File: src/rtl/ram32_byte_port.sv
// Byte-serial valid/ready front end for the RAM32 macro: parses command/length
// frames, steers write bytes into lanes and serialises read words back to the host.
module ram32_byte_port (
    input  logic        clk,
    input  logic        rst_n,
    input  logic        cmd_valid,
    input  logic [7:0]  cmd_data,
    output logic        cmd_ready,
    output logic        rsp_valid,
    output logic [7:0]  rsp_data,
    input  logic        rsp_ready,
    output logic        ram_en,
    output logic [4:0]  ram_a,
    output logic [3:0]  ram_we,
    output logic [31:0] ram_di,
    input  logic [31:0] ram_do,
    output logic        busy
);
    localparam int unsigned ADDR_W = 5;
    localparam int unsigned DATA_W = 32;
    localparam int unsigned LANES  = 4;
    localparam int unsigned IDX_W  = 2;

    typedef enum logic [2:0] {
        S_IDLE  = 3'd0,
        S_LEN   = 3'd1,
        S_WDATA = 3'd2,
        S_RREQ  = 3'd3,
        S_RCAP  = 3'd4,
        S_RSEND = 3'd5
    } state_t;

    state_t              state_q, state_d;
    logic                dir_q;
    logic [ADDR_W-1:0]   addr_q;
    logic [ADDR_W-1:0]   cnt_q;
    logic [IDX_W-1:0]    idx_q;
    logic [DATA_W-1:0]   shreg_q;
    logic                cmd_ready_q;
    logic                rsp_valid_q;
    logic                cmd_xfer;
    logic                rsp_xfer;
    logic                last_byte;

    assign cmd_xfer  = cmd_valid & cmd_ready_q;
    assign rsp_xfer  = rsp_valid_q & rsp_ready;
    assign last_byte = (idx_q == IDX_W'(LANES - 1));

    assign cmd_ready = cmd_ready_q;
    assign rsp_valid = rsp_valid_q;
    assign rsp_data  = shreg_q[7:0];
    assign ram_a     = addr_q;
    assign busy      = (state_q != S_IDLE);

    // Next-state and RAM port drive; write bytes go straight through to the macro.
    always_comb begin
        state_d = state_q;
        ram_en  = 1'b0;
        ram_we  = '0;
        ram_di  = '0;
        case (state_q)
            S_IDLE: begin
                if (cmd_xfer) state_d = S_LEN;
            end
            S_LEN: begin
                if (cmd_xfer) state_d = dir_q ? S_WDATA : S_RREQ;
            end
            S_WDATA: begin
                if (cmd_xfer) begin
                    ram_en = 1'b1;
                    ram_we = LANES'(1) << idx_q;
                    ram_di = DATA_W'(cmd_data) << {idx_q, 3'b000};
                    if (last_byte && (cnt_q == '0)) state_d = S_IDLE;
                end
            end
            S_RREQ: begin
                ram_en  = 1'b1;
                state_d = S_RCAP;
            end
            S_RCAP: begin
                state_d = S_RSEND;
            end
            S_RSEND: begin
                if (rsp_xfer && last_byte) state_d = (cnt_q == '0) ? S_IDLE : S_RREQ;
            end
            default: state_d = S_IDLE;
        endcase
    end

    always_ff @(posedge clk or negedge rst_n) begin
        if (!rst_n) begin
            state_q <= S_IDLE;
        end else begin
            state_q <= state_d;
        end
    end

    // Frame datapath: address, word counter, byte index and read shift register.
    always_ff @(posedge clk or negedge rst_n) begin
        if (!rst_n) begin
            dir_q       <= 1'b0;
            addr_q      <= '0;
            cnt_q       <= '0;
            idx_q       <= '0;
            shreg_q     <= '0;
            cmd_ready_q <= 1'b0;
            rsp_valid_q <= 1'b0;
        end else begin
            cmd_ready_q <= (state_d == S_IDLE) || (state_d == S_LEN) || (state_d == S_WDATA);
            rsp_valid_q <= (state_d == S_RSEND);
            case (state_q)
                S_IDLE: begin
                    if (cmd_xfer) begin
                        dir_q  <= cmd_data[7];
                        addr_q <= cmd_data[ADDR_W-1:0];
                    end
                end
                S_LEN: begin
                    if (cmd_xfer) begin
                        cnt_q <= cmd_data[ADDR_W-1:0];
                        idx_q <= '0;
                    end
                end
                S_WDATA: begin
                    if (cmd_xfer) begin
                        idx_q <= idx_q + IDX_W'(1);
                        if (last_byte) begin
                            addr_q <= addr_q + ADDR_W'(1);
                            if (cnt_q != '0) cnt_q <= cnt_q - ADDR_W'(1);
                        end
                    end
                end
                S_RCAP: begin
                    shreg_q <= ram_do;
                end
                S_RSEND: begin
                    if (rsp_xfer) begin
                        shreg_q <= {8'h00, shreg_q[DATA_W-1:8]};
                        idx_q   <= idx_q + IDX_W'(1);
                        if (last_byte) begin
                            addr_q <= addr_q + ADDR_W'(1);
                            if (cnt_q != '0) cnt_q <= cnt_q - ADDR_W'(1);
                        end
                    end
                end
                default: ;
            endcase
        end
    end
endmodule

File: config.mk
export PLATFORM = ihp-sg13g2
export DESIGN_NAME = ram32_byte_port
export DESIGN_NICKNAME = d
export VERILOG_FILES = /design/src/rtl/ram32_byte_port.sv
export SDC_FILE = /design/constraint.sdc
export NUM_CORES = 1
export LEC_CHECK = 0
export BUFFER_PORTS_ARGS = -buffer_cell sg13g2_buf_2
export CAP_MARGIN = 30
export CORE_MARGIN = 30
export CORE_UTILIZATION = 53
export CTS_CLUSTER_SIZE = 5
export DETAILED_ROUTE_END_ITERATION = 6
export PLACE_DENSITY_LB_ADDON = 0.08
export SLEW_MARGIN = 40
export SYNTH_ARGS = -nofsm -noshare
export SYNTH_HDL_FRONTEND = slang
export SYNTH_SLANG_ARGS = --single-unit
File: constraint.sdc
create_clock -name clk -period 1.4 [get_ports clk]
set_input_delay 0 -clock clk [delete_from_list [all_inputs] [get_ports clk]]
set_output_delay 0 -clock clk [all_outputs]
set_load 0.02 [all_outputs]
Yosys cells after proc, flatten, opt, wreduce, memory -nomap -nowiden
Cells that the tools add are included.
- eq/ne operators: 13
- shifts and indexed selects: 2
- reductions and logical operators: 16
- bitwise logic cells: 2
- add/subtract/negate cells: 3
- multiplexer cells: 30
- operator list (cell ; count):
    $mux W32 ; 3
    $pmux W32 S2 ; 1
    $mux W5 ; 8
    $shl A8 B5 Y32 ; 1
    $pmux W5 S3 ; 2
    $pmux W3 S6 ; 1
    $mux W3 ; 5
    $eq A3 B2 Y1 const B ; 3
    $eq A3 B3 Y1 const B ; 3
    $reduce_bool A3 Y1 ; 3
    $mux W2 ; 4
    $mux W4 ; 2
    $ne A2 B2 Y1 const B ; 4
    $reduce_and A4 Y1 ; 2
    $eq A3 B1 Y1 const B ; 2
    $logic_not A3 Y1 ; 2
    $pmux W2 S3 ; 1
    $add A5 B1 Y5 const B ; 1
    $logic_not A5 Y1 ; 1
    $reduce_bool A5 Y1 ; 1
    $sub A5 B1 Y5 const B ; 1
    $reduce_and A2 Y1 ; 2
    $shl A1 B2 Y4 const A ; 1
    $add A2 B1 Y2 const B ; 1
    7 further kinds ; 11
- output and inout bits: 53
- bits of input ports: 44
- logic and storage cells: 74
- bits in registers: 50

Longest topological paths before layout
Gate-level depths: netlist of the first run.
- word-level depth: 8
- depth in mapped cells: 9
- mapped depth without buffers: 5

Least setup slack after synthesis of the first run
No wires, ideal clock.
- path type: register -> output
- start point: register cmd_ready_q, in the netlist cmd_ready
- end point: output port ram_di[0]
- data required time: 1.400 ns
- setup slack: 0.286 ns
- arrival time: 1.114 ns
- buffers on the path: 1
- stages on the path, launching flop included: 6
- path through: dfrbpq_1 > nand3b_1 > or3_1 > buf_4 > nor3_2 > and2_1
- cells in the longest elaborated chain, start to end: 3
- ends and longest elaborated chain (item ; RTL line ; RTL):
    start: declaration ; 39 ; logic cmd_ready_q;
    start signal: assignment ; 109 ; cmd_ready_q <= (state_d == S_IDLE) || (state_d == S_LEN) || (state_d == S_WDATA);
    $and A1 B1 Y1 ; 45 ; assign cmd_xfer = cmd_valid & cmd_ready_q;
    $mux W32 ; 69 ; if (cmd_xfer) begin
    $mux W32 ; 61 ; case (state_q)
    end: declaration ; 15 ; output logic [31:0] ram_di,
Every way passes these cells.

Final worst setup path of the first run
- start point: register state_q[2]
- end point: output port ram_di[4]
- cells in the longest elaborated chain, start to end: 2
- ends and longest elaborated chain (item ; RTL line ; RTL):
    start: declaration ; 33 ; state_t state_q, state_d;
    start signal: assignment ; 94 ; state_q <= state_d;
    $eq A3 B2 Y1 ; 61 ;
    $mux W32 ; 61 ;
Every way passes these cells.

==> metrics.yaml, run 1 <==
finalHoldViolCount: 0
relSlewSlack_pct: 86.4
drive_above_1_share_pct: 29.4
synth_ff_type: "dfrbpq_1"
end_kind: "primary output"
power.total_uw: 5890
die_y_microns: 158
core_area_sq_um: 9250
crit_type: "reg2out"
wl_metal4_microns: 203
cp_slowest_cell: "or3_2"
h-tree-depth: 3
yosys_register_bits: 50
critPathLaunchType: "flip-flop"
r2r-end: "ram_a[2]"
first_pass_iters: 4
cts_tree: "built"
num_rows: 25
antenna_found_initial: 0
wl_microns: 12100
cts_sinks: 50
holdWs_ns: 0.0367
r2r_start: "state_q[2]"
ys_types: 27
critical_path.max_stage_delay_ns: 0.26
num_vias: 2425
setup_viol: 0
preCtsSetupSlack_ns: 0.145
min_from: "cmd_data[4]"
status: "finished, final reports clean"
numCtsBuffers: 9
grt_usage_pct: 6.74
seq_area_frac_synth_pct: 47.9
worstHoldPathType: "in2reg"
initial_core_util_pct: 55.2
worst_ir_drop_vdd_uv: 8010
dieArea_sq_um: 25000
post-route-min-period_ns: 1.34
fmax_mhz: 744
antennaDiodeCount: 0
root_buffer: "buf_4"
wl_metal3_microns: 6070
wl_metal2_microns: 5810
max-cap-violations: 0
syn_inst: 288
clkTransAtPathRegs_ns: 0.05
ant_nets: 0
final_cell_mix: "96 x buf_2, 49 x mux2_1, 47 x dfrbpq_1, 32 x and2_1, 31 x buf_1"
drc: 0
min_path_cells: 3
cts_buffer_depth: 2
syn_nets: 332
crit_required_ns: 1.40
period_share_pct: 96.1
tap_cells: 0
synth.avg_cell_area_sq_um: 17.7
p_per_area_nw_per_um2: 903
worstRegToRegCells: 7
io_pins: 97
viasPerCell: 5.71
worstPathArrival_ns: 1.34
area_growth_pct: 27.6
p_leak_uw: 0.216
fin_nets: 465
worstPathMaxFanout: 7
drv_fanout: 0
grt_pass1_wl_microns: 18100
max_slew.worst_pin.slew_ns: 0.341
gr-total-overflow: 0
crit_family: "simple AND/OR/NAND/NOR gates"
worstHoldEndpoint: "cnt_q[4]"
grt_max_degree: 9
clk-insertion-delay-late_ns: 0.23
dp.final_hpwl_microns: 9710
final_common_cell: "buf_2"
setup_ws_ns: 0.0552
yosys_warnings: 1
slew_violations: 0
netlist_area_sq_um: 5110
wl_per_cell_microns: 28.4
io_buffers: 96
rsz0062_at_grt: "true"
die_w_microns: 158
skew_ns: 0.00556
cp_cell_sequence: "nand3b_1 -> or3_2 -> nor3_2 -> buf_2 -> and2_1 -> buf_8"
gp_congestion: 0.611
crit_buf_inv: 2
num-fill-cells: 446
first_global_vias: 2625
r2r_slack_ns: 0.11
drt_iter0_drc: 128
-- worst register-to-register path: stages (launching register included) --
cell      delay, ns
dfrbpq_2       0.20
nand3b_1       0.14
buf_1          0.13
nor3_1         0.17
or3_1          0.19
buf_1          0.17
a21oi_1        0.10
a21oi_1        0.07
-- stage by stage --
step | cells | TNS, ns | instance area, sq um | util, %
floorplan | 288 | 0 | 5110 | -
global placement | 391 | 0 | 6050 | 65.4
detailed placement | 391 | 0 | 6050 | 65.4
CTS | 419 | 0 | 6410 | 69.2
global route | 425 | -0.227 | 6520 | 70.5
finish | 425 | 0 | 6520 | 70.5
-- cell families (layout without fill, tap and decap cells) --
kind of cell           after synthesis  in the layout  share of synthesized area (%)
AO/OA/AOI/OAI                       51             51                           10.0
buffers and inverters               39            176                           6.35
flip-flops                          50             50                           47.9
multiplexers                        49             49                           17.4
AND/OR/NAND/NOR                     99             99                           18.3
-- cells in the mapped netlist (3+ instances only) --
cell | count | area (sq um)
a22oi_1 | 13 | 141
nand2b_1 | 4 | 36.3
inv_1 | 14 | 76.2
nand4_1 | 4 | 43.5
and2_1 | 32 | 290
o21ai_1 | 14 | 127
nand3b_1 | 4 | 50.8
nor3_1 | 9 | 81.6
nor2_1 | 9 | 65.3
nand2_1 | 12 | 87.1
buf_2 | 11 | 99.8
a21o_1 | 6 | 76.2
dfrbpq_1 | 50 | 2450
or3_1 | 3 | 38.1
or2_1 | 4 | 36.3
nand3_1 | 8 | 72.6
buf_1 | 10 | 72.6
a21oi_1 | 17 | 154
and4_1 | 3 | 43.5
mux2_1 | 49 | 889
-- registers in the layout, indices dropped and copies added (netlist names) --
register	flops
state_q	3
cnt_q	5
shreg_q	32
idx_q	2
rsp_valid	1
cmd_ready	1
dir_q	1
ram_a	5
-- metal layers --
metal | share of wire, % | track usage, %
Metal2 | 48 | 15.4
Metal3 | 50 | 11.9
Metal4 | 1.7 | 0
Metal5 | 0 | 0
-- final cells by class --
class / instances / area (sq um) / area share, %
Clock buffer: 9 / 131 / 2.00
Clock inverter: 6 / 32.7 / 0.501
Inverter: 14 / 78.0 / 1.20
Multi-Input combinational cell: 199 / 2340 / 35.9
Sequential cell: 50 / 2450 / 37.6
Timing Repair Buffer: 147 / 1490 / 22.8
-- power breakdown --
part,switching (uW),internal (uW)
clock network,316,250
registers,289,2880
logic,1040,1120
total,1640,4250
-- worst max-delay path by stage --
stage | startpoint | to | cells past startpoint
after detailed placement | state_q[2] | ram_a[1] | 6
final | state_q[2] | ram_di[4] | 6
after global routing | cmd_ready | ram_di[4] | 6
after floorplan | cmd_ready | ram_di[0] | 5
after CTS | state_q[1] | ram_di[2] | 6
after global placement | state_q[2] | ram_a[4] | 6
-- timing repair --
item / CTS / global route
endpoints found under the setup margin: 21 / 31
endpoints found under the hold margin: 13 / 0
setup buffers: 3 / 6
hold buffers: 10 / 0
gates resized for setup: 3 / 9
pin swaps: 1 / 3
Note: power is estimated with default switching activity, not from simulation.
==> run 2, diff against run 1 <==
--- a/config.mk
+++ b/config.mk
@@ -8,7 +8,8 @@
 export BUFFER_PORTS_ARGS = -buffer_cell sg13g2_buf_2
 export CAP_MARGIN = 30
 export CORE_MARGIN = 30
-export CORE_UTILIZATION = 53
+export CORE_UTILIZATION = 54
+export CTS_BUF_LIST = sg13g2_buf_2
 export CTS_CLUSTER_SIZE = 5
 export DETAILED_ROUTE_END_ITERATION = 6
 export PLACE_DENSITY_LB_ADDON = 0.08
==> constraint.sdc (replaced) <==
create_clock -name clk -period 1.5 [get_ports clk]
set_input_delay 0 -clock clk [delete_from_list [all_inputs] [get_ports clk]]
set_output_delay 0 -clock clk [all_outputs]
set_load 0.02 [all_outputs]
==> run 2 against run 1 <==
Net effect: non-clock buffer count up 16; clock power down 28%; via count up 5.9%; critical path type unchanged; critical endpoint is now ram_di[11].
==> metrics.yaml, run 2 (synthesized netlist as in run 1, its figures left out) <==
num-fill-cells: 411
p_seq_share_pct: 55.9
num_vias: 2569
path_depth: 6
root_buffer: "buf_2"
startpoint: "state_q[2]"
p_leak_uw: 0.205
num_rows: 25
r2r_start: "state_q[1]"
antennaDiodeCount: 0
worst_ir_drop_vdd_uv: 13200
p_per_area_nw_per_um2: 789
gp_congestion: 0.503
wl_microns: 12500
wl_metal3_microns: 5010
crit_required_ns: 1.50
skew_ns: 0.0141
wl_per_cell_microns: 28.4
max-cap-violations: 0
holdWs_ns: 0.0173
critical_path.max_stage_delay_ns: 0.25
critPathLaunchType: "flip-flop"
crit_type: "reg2out"
min_from: "ram_do[19]"
first_pass_iters: 4
io_buffers: 96
wl_metal4_microns: 219
grt_max_degree: 9
h-tree-depth: 3
drc: 0
cp_slowest_cell: "or3_2"
drt_iter0_drc: 148
period_share_pct: 93.6
tns_ns: 0
final_common_cell: "buf_2"
drv_fanout: 0
fin_cells: 441
p_int_uw: 3770
worstPathMaxFanout: 8
setup_viol: 0
multi_input_area_sq_um: 2340
cts_buffer_depth: 2
worstHoldPathType: "in2reg"
cp_cell_sequence: "nand3b_1 -> or3_2 -> buf_4 -> nor2_2 -> and2_1 -> buf_8"
initial_core_util_pct: 55.8
crit_buf_inv: 2
worstRegToRegCells: 5
slew_violations: 0
dp_cells: 390
dieArea_sq_um: 24700
end_kind: "primary output"
max_slew.worst_pin.slew_ns: 0.357
power.share.clock_pct: 7.8
setup_ws_ns: 0.0954
cts_sinks: 50
preCtsSetupSlack_ns: 0.242
area_growth_pct: 30.8
die_y_microns: 157
clkTransAtPathRegs_ns: 0.08
grt_pass1_wl_microns: 17600
final_cell_mix: "104 x buf_2, 49 x mux2_1, 48 x dfrbpq_1"
comb_power_share_pct: 36.3
finalHoldViolCount: 0
numCtsBuffers: 9
die_w_microns: 157
clk-insertion-delay-late_ns: 0.27
fmax_mhz: 712
status: "finished, final reports clean"
wl_metal2_microns: 7280
switching_share_pct: 28.6
final_util_pct: 73.0
largest_reg_flops: 32
rsz0062_at_grt: "true"
gr-total-overflow: 0
worstPathArrival_ns: 1.40
antenna_found_initial: 0
netSwitchingPower_uw: 1510
register_area_sq_um: 2450
grt_usage_pct: 6.51
top_register: "shreg_q"
first_global_vias: 2554
core_area_sq_um: 9160
ant_nets: 0
io_pins: 97
fin_nets: 481
dp.final_hpwl_microns: 9560
relSlewSlack_pct: 85.8
post-route-min-period_ns: 1.40
cts_tree: "built"
crit_family: "simple AND/OR/NAND/NOR gates"
tap_cells: 0
viasPerCell: 5.83
min_path_cells: 3
drive_above_1_share_pct: 26.3
-- run 2: changes by cell type in the layout (fill, tap and decap cells not counted), sizes merged --
cell         change
dlygate4sd3     +22
buf              -6
-- run 2: repair_timing --
action,in CTS,in global routing
endpoints found under the setup margin,13,30
setup buffers,2,2
gates cloned,0,0
hold buffers,18,14
pin swaps,1,6
gates resized for setup,1,7
endpoints found under the hold margin,21,14
-- run 2: path summary, 6_finish.rpt --
check	to	slack (ns)
min reg2reg	ram_a[4]	0.31
min	shreg_q[19]	0.02
max reg2reg	shreg_q[15]	0.20
max in group asynchronous	shreg_q[30]	0.66
min in group asynchronous	cnt_q[0]	0.30
max	ram_di[11]	0.1
-- run 2: through the flow --
stage | area (sq um) | total power [uW]
2_1_floorplan | 5110 | 4360
3_3_place_gp | 5960 | 4780
3_5_place_dp | 5960 | 4830
4_1_cts | 6390 | 5250
5_1_grt | 6680 | 5570
6_report | 6680 | 5270
-- run 2: per-layer routing --
layer	vias to the layer above	share of wire (%)	global-route usage (%)
Metal1	1338	-	-
Metal2	1177	58	17.0
Metal3	52	40	9.86
Metal4	2	1.7	0
Metal5	-	0.15	0
-- run 2: final cells by class --
cell class / instances / area share, %
clock inverter: 6 / 0.489
multi-input combinational: 199 / 35.0
timing repair buffer: 163 / 25.5
clock buffer: 9 / 1.22
sequential: 50 / 36.7
inverter: 14 / 1.14
-- run 2: power groups by stage --
stage | clock [uW] | combinational [uW] | sequential, uW
6_report | 409 | 1920 | 2950
5_1_grt | 462 | 2100 | 3010
4_1_cts | 421 | 1880 | 2950
3_5_place_dp | 0 | 1840 | 2990
3_3_place_gp | 0 | 1820 | 2970
2_1_floorplan | 0 | 1440 | 2920
-- run 2: worst register-to-register path, delay by kind of cell (launching register included) --
family                 cells  stage delay, ns
buffers and inverters      2            0.39
and+or+nand+nor            1            0.15
DFF                        1            0.23
AOI/OAI and AO/OA          1            0.20
muxes                      1            0.21
==> run 3, diff against run 2 <==
--- a/config.mk
+++ b/config.mk
@@ -5,6 +5,7 @@
 export SDC_FILE = /design/constraint.sdc
 export NUM_CORES = 1
 export LEC_CHECK = 0
+export ABC_AREA = 1
 export BUFFER_PORTS_ARGS = -buffer_cell sg13g2_buf_2
 export CAP_MARGIN = 30
 export CORE_MARGIN = 30
@@ -13,6 +14,7 @@
 export CTS_CLUSTER_SIZE = 5
 export DETAILED_ROUTE_END_ITERATION = 6
 export PLACE_DENSITY_LB_ADDON = 0.08
+export SETUP_SLACK_MARGIN = 0.4
 export SLEW_MARGIN = 40
 export SYNTH_ARGS = -nofsm -noshare
 export SYNTH_HDL_FRONTEND = slang
==> constraint.sdc (replaced) <==
create_clock -name clk -period 1.51 [get_ports clk]
set_input_delay 0 -clock clk [delete_from_list [all_inputs] [get_ports clk]]
set_output_delay 0 -clock clk [all_outputs]
set_load 0.02 [all_outputs]
==> run 3 against run 2 <==
Net effect: clock power rose by 6.6%; utilization increased by 14 points; flip-flop and latch count is the same; setup slack better by 0.16 ns; clock skew grew 0.0022 ns; wire length increased by 23%; largest cell class is now multi-input combinational cells.
==> metrics.yaml, run 3 <==
ys_types: 24
p_per_area_nw_per_um2: 775
worstPathMaxFanout: 6
grt_pass1_wl_microns: 20000
grt_max_degree: 9
final_util_pct: 87.0
wl_metal4_microns: 546
drc: 0
first_global_vias: 3075
viasPerCell: 5.62
largest_reg_flops: 32
final_common_cell: "buf_2"
drive_above_1_share_pct: 41.6
gp_congestion: 0.608
antennaDiodeCount: 0
syn_nets: 428
clkTransAtPathRegs_ns: 0.08
worstRegToRegCells: 10
synth_top_cells_by_area: "dfrbpq_1 48%, nor2_1 12%, nand2_1 8.2%"
min_path_cells: 5
slew_violations: 0
num_vias: 3234
synthMuxAreaShare_pct: 0
crit_required_ns: 1.67
critPathLaunchType: "flip-flop"
stdcell_area_sq_um: 7970
die_y_microns: 158
fmax_mhz: 795
finalHoldViolCount: 0
synth-compound-area-share_pct: 13.5
end_kind: "flip-flop"
initial_core_util_pct: 56.2
io_buffers: 96
power.share.clock_pct: 7.1
synthSimpleGateAreaFrac_pct: 30.2
core_area_sq_um: 9160
synth.avg_cell_area_sq_um: 13.4
relSlewSlack_pct: 89.4
synth_comb_area_leader: "simple AND/OR/NAND/NOR gates"
top_register: "shreg_q"
r2r_slack_ns: 0.25
wl_per_cell_microns: 26.9
p_int_uw: 4110
p_seq_share_pct: 46.9
gr-total-overflow: 0
worst_ir_drop_vdd_uv: 5850
worstPathArrival_ns: 1.41
drv_fanout: 0
yosys_register_bits: 50
netlist_area_sq_um: 5150
worstHoldPathType: "in2reg"
synth_top_cell_area_share_pct: 47.6
grt_usage_pct: 7.25
yosys_warnings: 1
dieArea_sq_um: 24800
r2r_start: "state_q[0]"
ant_nets: 0
numCtsBuffers: 9
synth-xor-area-share_pct: 0.846
root_buffer: "buf_2"
seq_area_frac_synth_pct: 47.6
wl_metal2_microns: 8410
skew_ns: 0.0163
worstHoldEndpoint: "ram_a[4]"
max_slew.worst_pin.slew_ns: 0.266
wl_microns: 15500
fin_nets: 615
cts_sinks: 50
num-fill-cells: 292
num_rows: 25
synth_ff_type: "dfrbpq_1"
h-tree-depth: 3
switching_share_pct: 33.5
r2r-end: "cnt_q[2]"
period_share_pct: 83.3
placed_area_sq_um: 6050
setup_viol: 0
rsz0062_at_grt: "true"
wl_metal3_microns: 6490
netSwitchingPower_uw: 2070
tap_cells: 0
p_leak_uw: 0.163
synthTopCellsByCount: "86 x nor2_1, 58 x nand2_1, 50 x dfrbpq_1"
dp.final_hpwl_microns: 9730
min_from: "cmd_data[4]"
post-route-min-period_ns: 1.26
max-cap-violations: 0
register_area_sq_um: 2460
drt_iter0_drc: 206
io_pins: 97
first_pass_iters: 4
antenna_found_initial: 0
crit_type: "reg2reg"
comb_power_share_pct: 46.1
cts_tree: "built"
yosysMostFrequentCell: "nor2_1"
area_growth_pct: 54.8
multi_input_area_sq_um: 2600
cts_buffer_depth: 2
synth_area_leader_cell: "dfrbpq_1"
final_cell_mix: "100 x buf_2, 62 x nor2_2, 53 x nand2_1, 45 x dfrbpq_1, 36 x dlygate4sd3_1"
tns_ns: 0
status: "finished, final reports clean"
syn_inst: 384
clk-insertion-delay-late_ns: 0.28
die_w_microns: 158
run 3: cell types whose count changed after synthesis, moves of 13 or more:
cell,delta
inv_1,+20
a21oi_1,+24
nor2_1,+77
o21ai_1,+19
mux2_1,-49
a22oi_1,-13
nand2_1,+46
nand2b_1,+14
and2_1,-31
run 3: worst max-delay path, stage by stage (launching register included):
cell	delay [ns]
dfrbpq_2	0.23
buf_2	0.09
buf_2	0.08
nand3_1	0.05
buf_4	0.11
nand2_2	0.13
nand2_2	0.08
nand2_2	0.09
nor2b_2	0.13
nand3_1	0.10
nand2_1	0.05
run 3: cell type report:
cell class / count / area share, %
Multi-Input combinational cell: 275 / 32.7
Timing Repair Buffer: 199 / 32.1
Sequential cell: 50 / 30.9
Inverter: 36 / 2.91
Clock buffer: 9 / 1.02
Clock inverter: 6 / 0.410
run 3: kinds of logic (layout without fill, tap and decap cells):
logic type | count (synthesis) | after routing
DFF | 50 | 50
AOI/OAI and AO/OA | 76 | 76
buffers and inverters | 59 | 250
and+or+nand+nor | 196 | 196
xor gates and xnor gates | 3 | 3
run 3: per-stage QoR:
stage | setup slack, ns | cells | power (uW) | hold WS, ns
finish | 0.252 | 575 | 6180 | 0.0250
CTS | 0.314 | 559 | 5360 | 0.00650
global placement | 0.260 | 487 | 4630 | 0.167
global route | 0.176 | 575 | 6500 | 0.00331
detailed placement | 0.214 | 487 | 4680 | 0.175
floorplan | 0.427 | 384 | 4150 | 0.0970
run 3: power by group through the flow:
stage / Clock [uW] / Combinational (uW) / Sequential [uW]
floorplan: 0 / 1280 / 2870
global placement: 0 / 1750 / 2880
detailed placement: 0 / 1790 / 2890
CTS: 428 / 2080 / 2850
global route: 485 / 3080 / 2930
finish: 436 / 2850 / 2900
run 3: how the worst max path moves through the flow:
| stage | cells past startpoint | slack (ns) | to | startpoint |
|---|---|---|---|---|
| 2_1_floorplan | 8 | 0.43 | ram_di[0] | state_q[0] |
| 3_3_place_gp | 6 | 0.26 | shreg_q[15] | state_q[0] |
| 3_5_place_dp | 8 | 0.21 | shreg_q[14] | state_q[1] |
| 4_1_cts | 8 | 0.31 | ram_di[14] | state_q[0] |
| 5_1_grt | 8 | 0.18 | ram_di[15] | state_q[0] |
| 6_report | 10 | 0.25 | cnt_q[2] | state_q[0] |
run 3: what timing repair did:
| action | 4_1_cts | 5_1_grt |
|---|---|---|
| endpoints found under the setup margin | 75 | 79 |
| endpoints found under the hold margin | 39 | 1 |
| gates resized for setup | 58 | 107 |
| pin swaps | 9 | 28 |
| setup buffers | 22 | 15 |
| hold buffers | 35 | 1 |
run 3: metal layers:
| metal | vias up | GRT usage (%) | share of wire [%] |
|---|---|---|---|
| Metal1 | 1629 | - | - |
| Metal3 | 88 | 11.5 | 42 |
| Metal4 | 2 | 0.148 | 3.5 |
| Metal5 | - | 0 | 0.12 |
| Metal2 | 1515 | 18.1 | 54 |
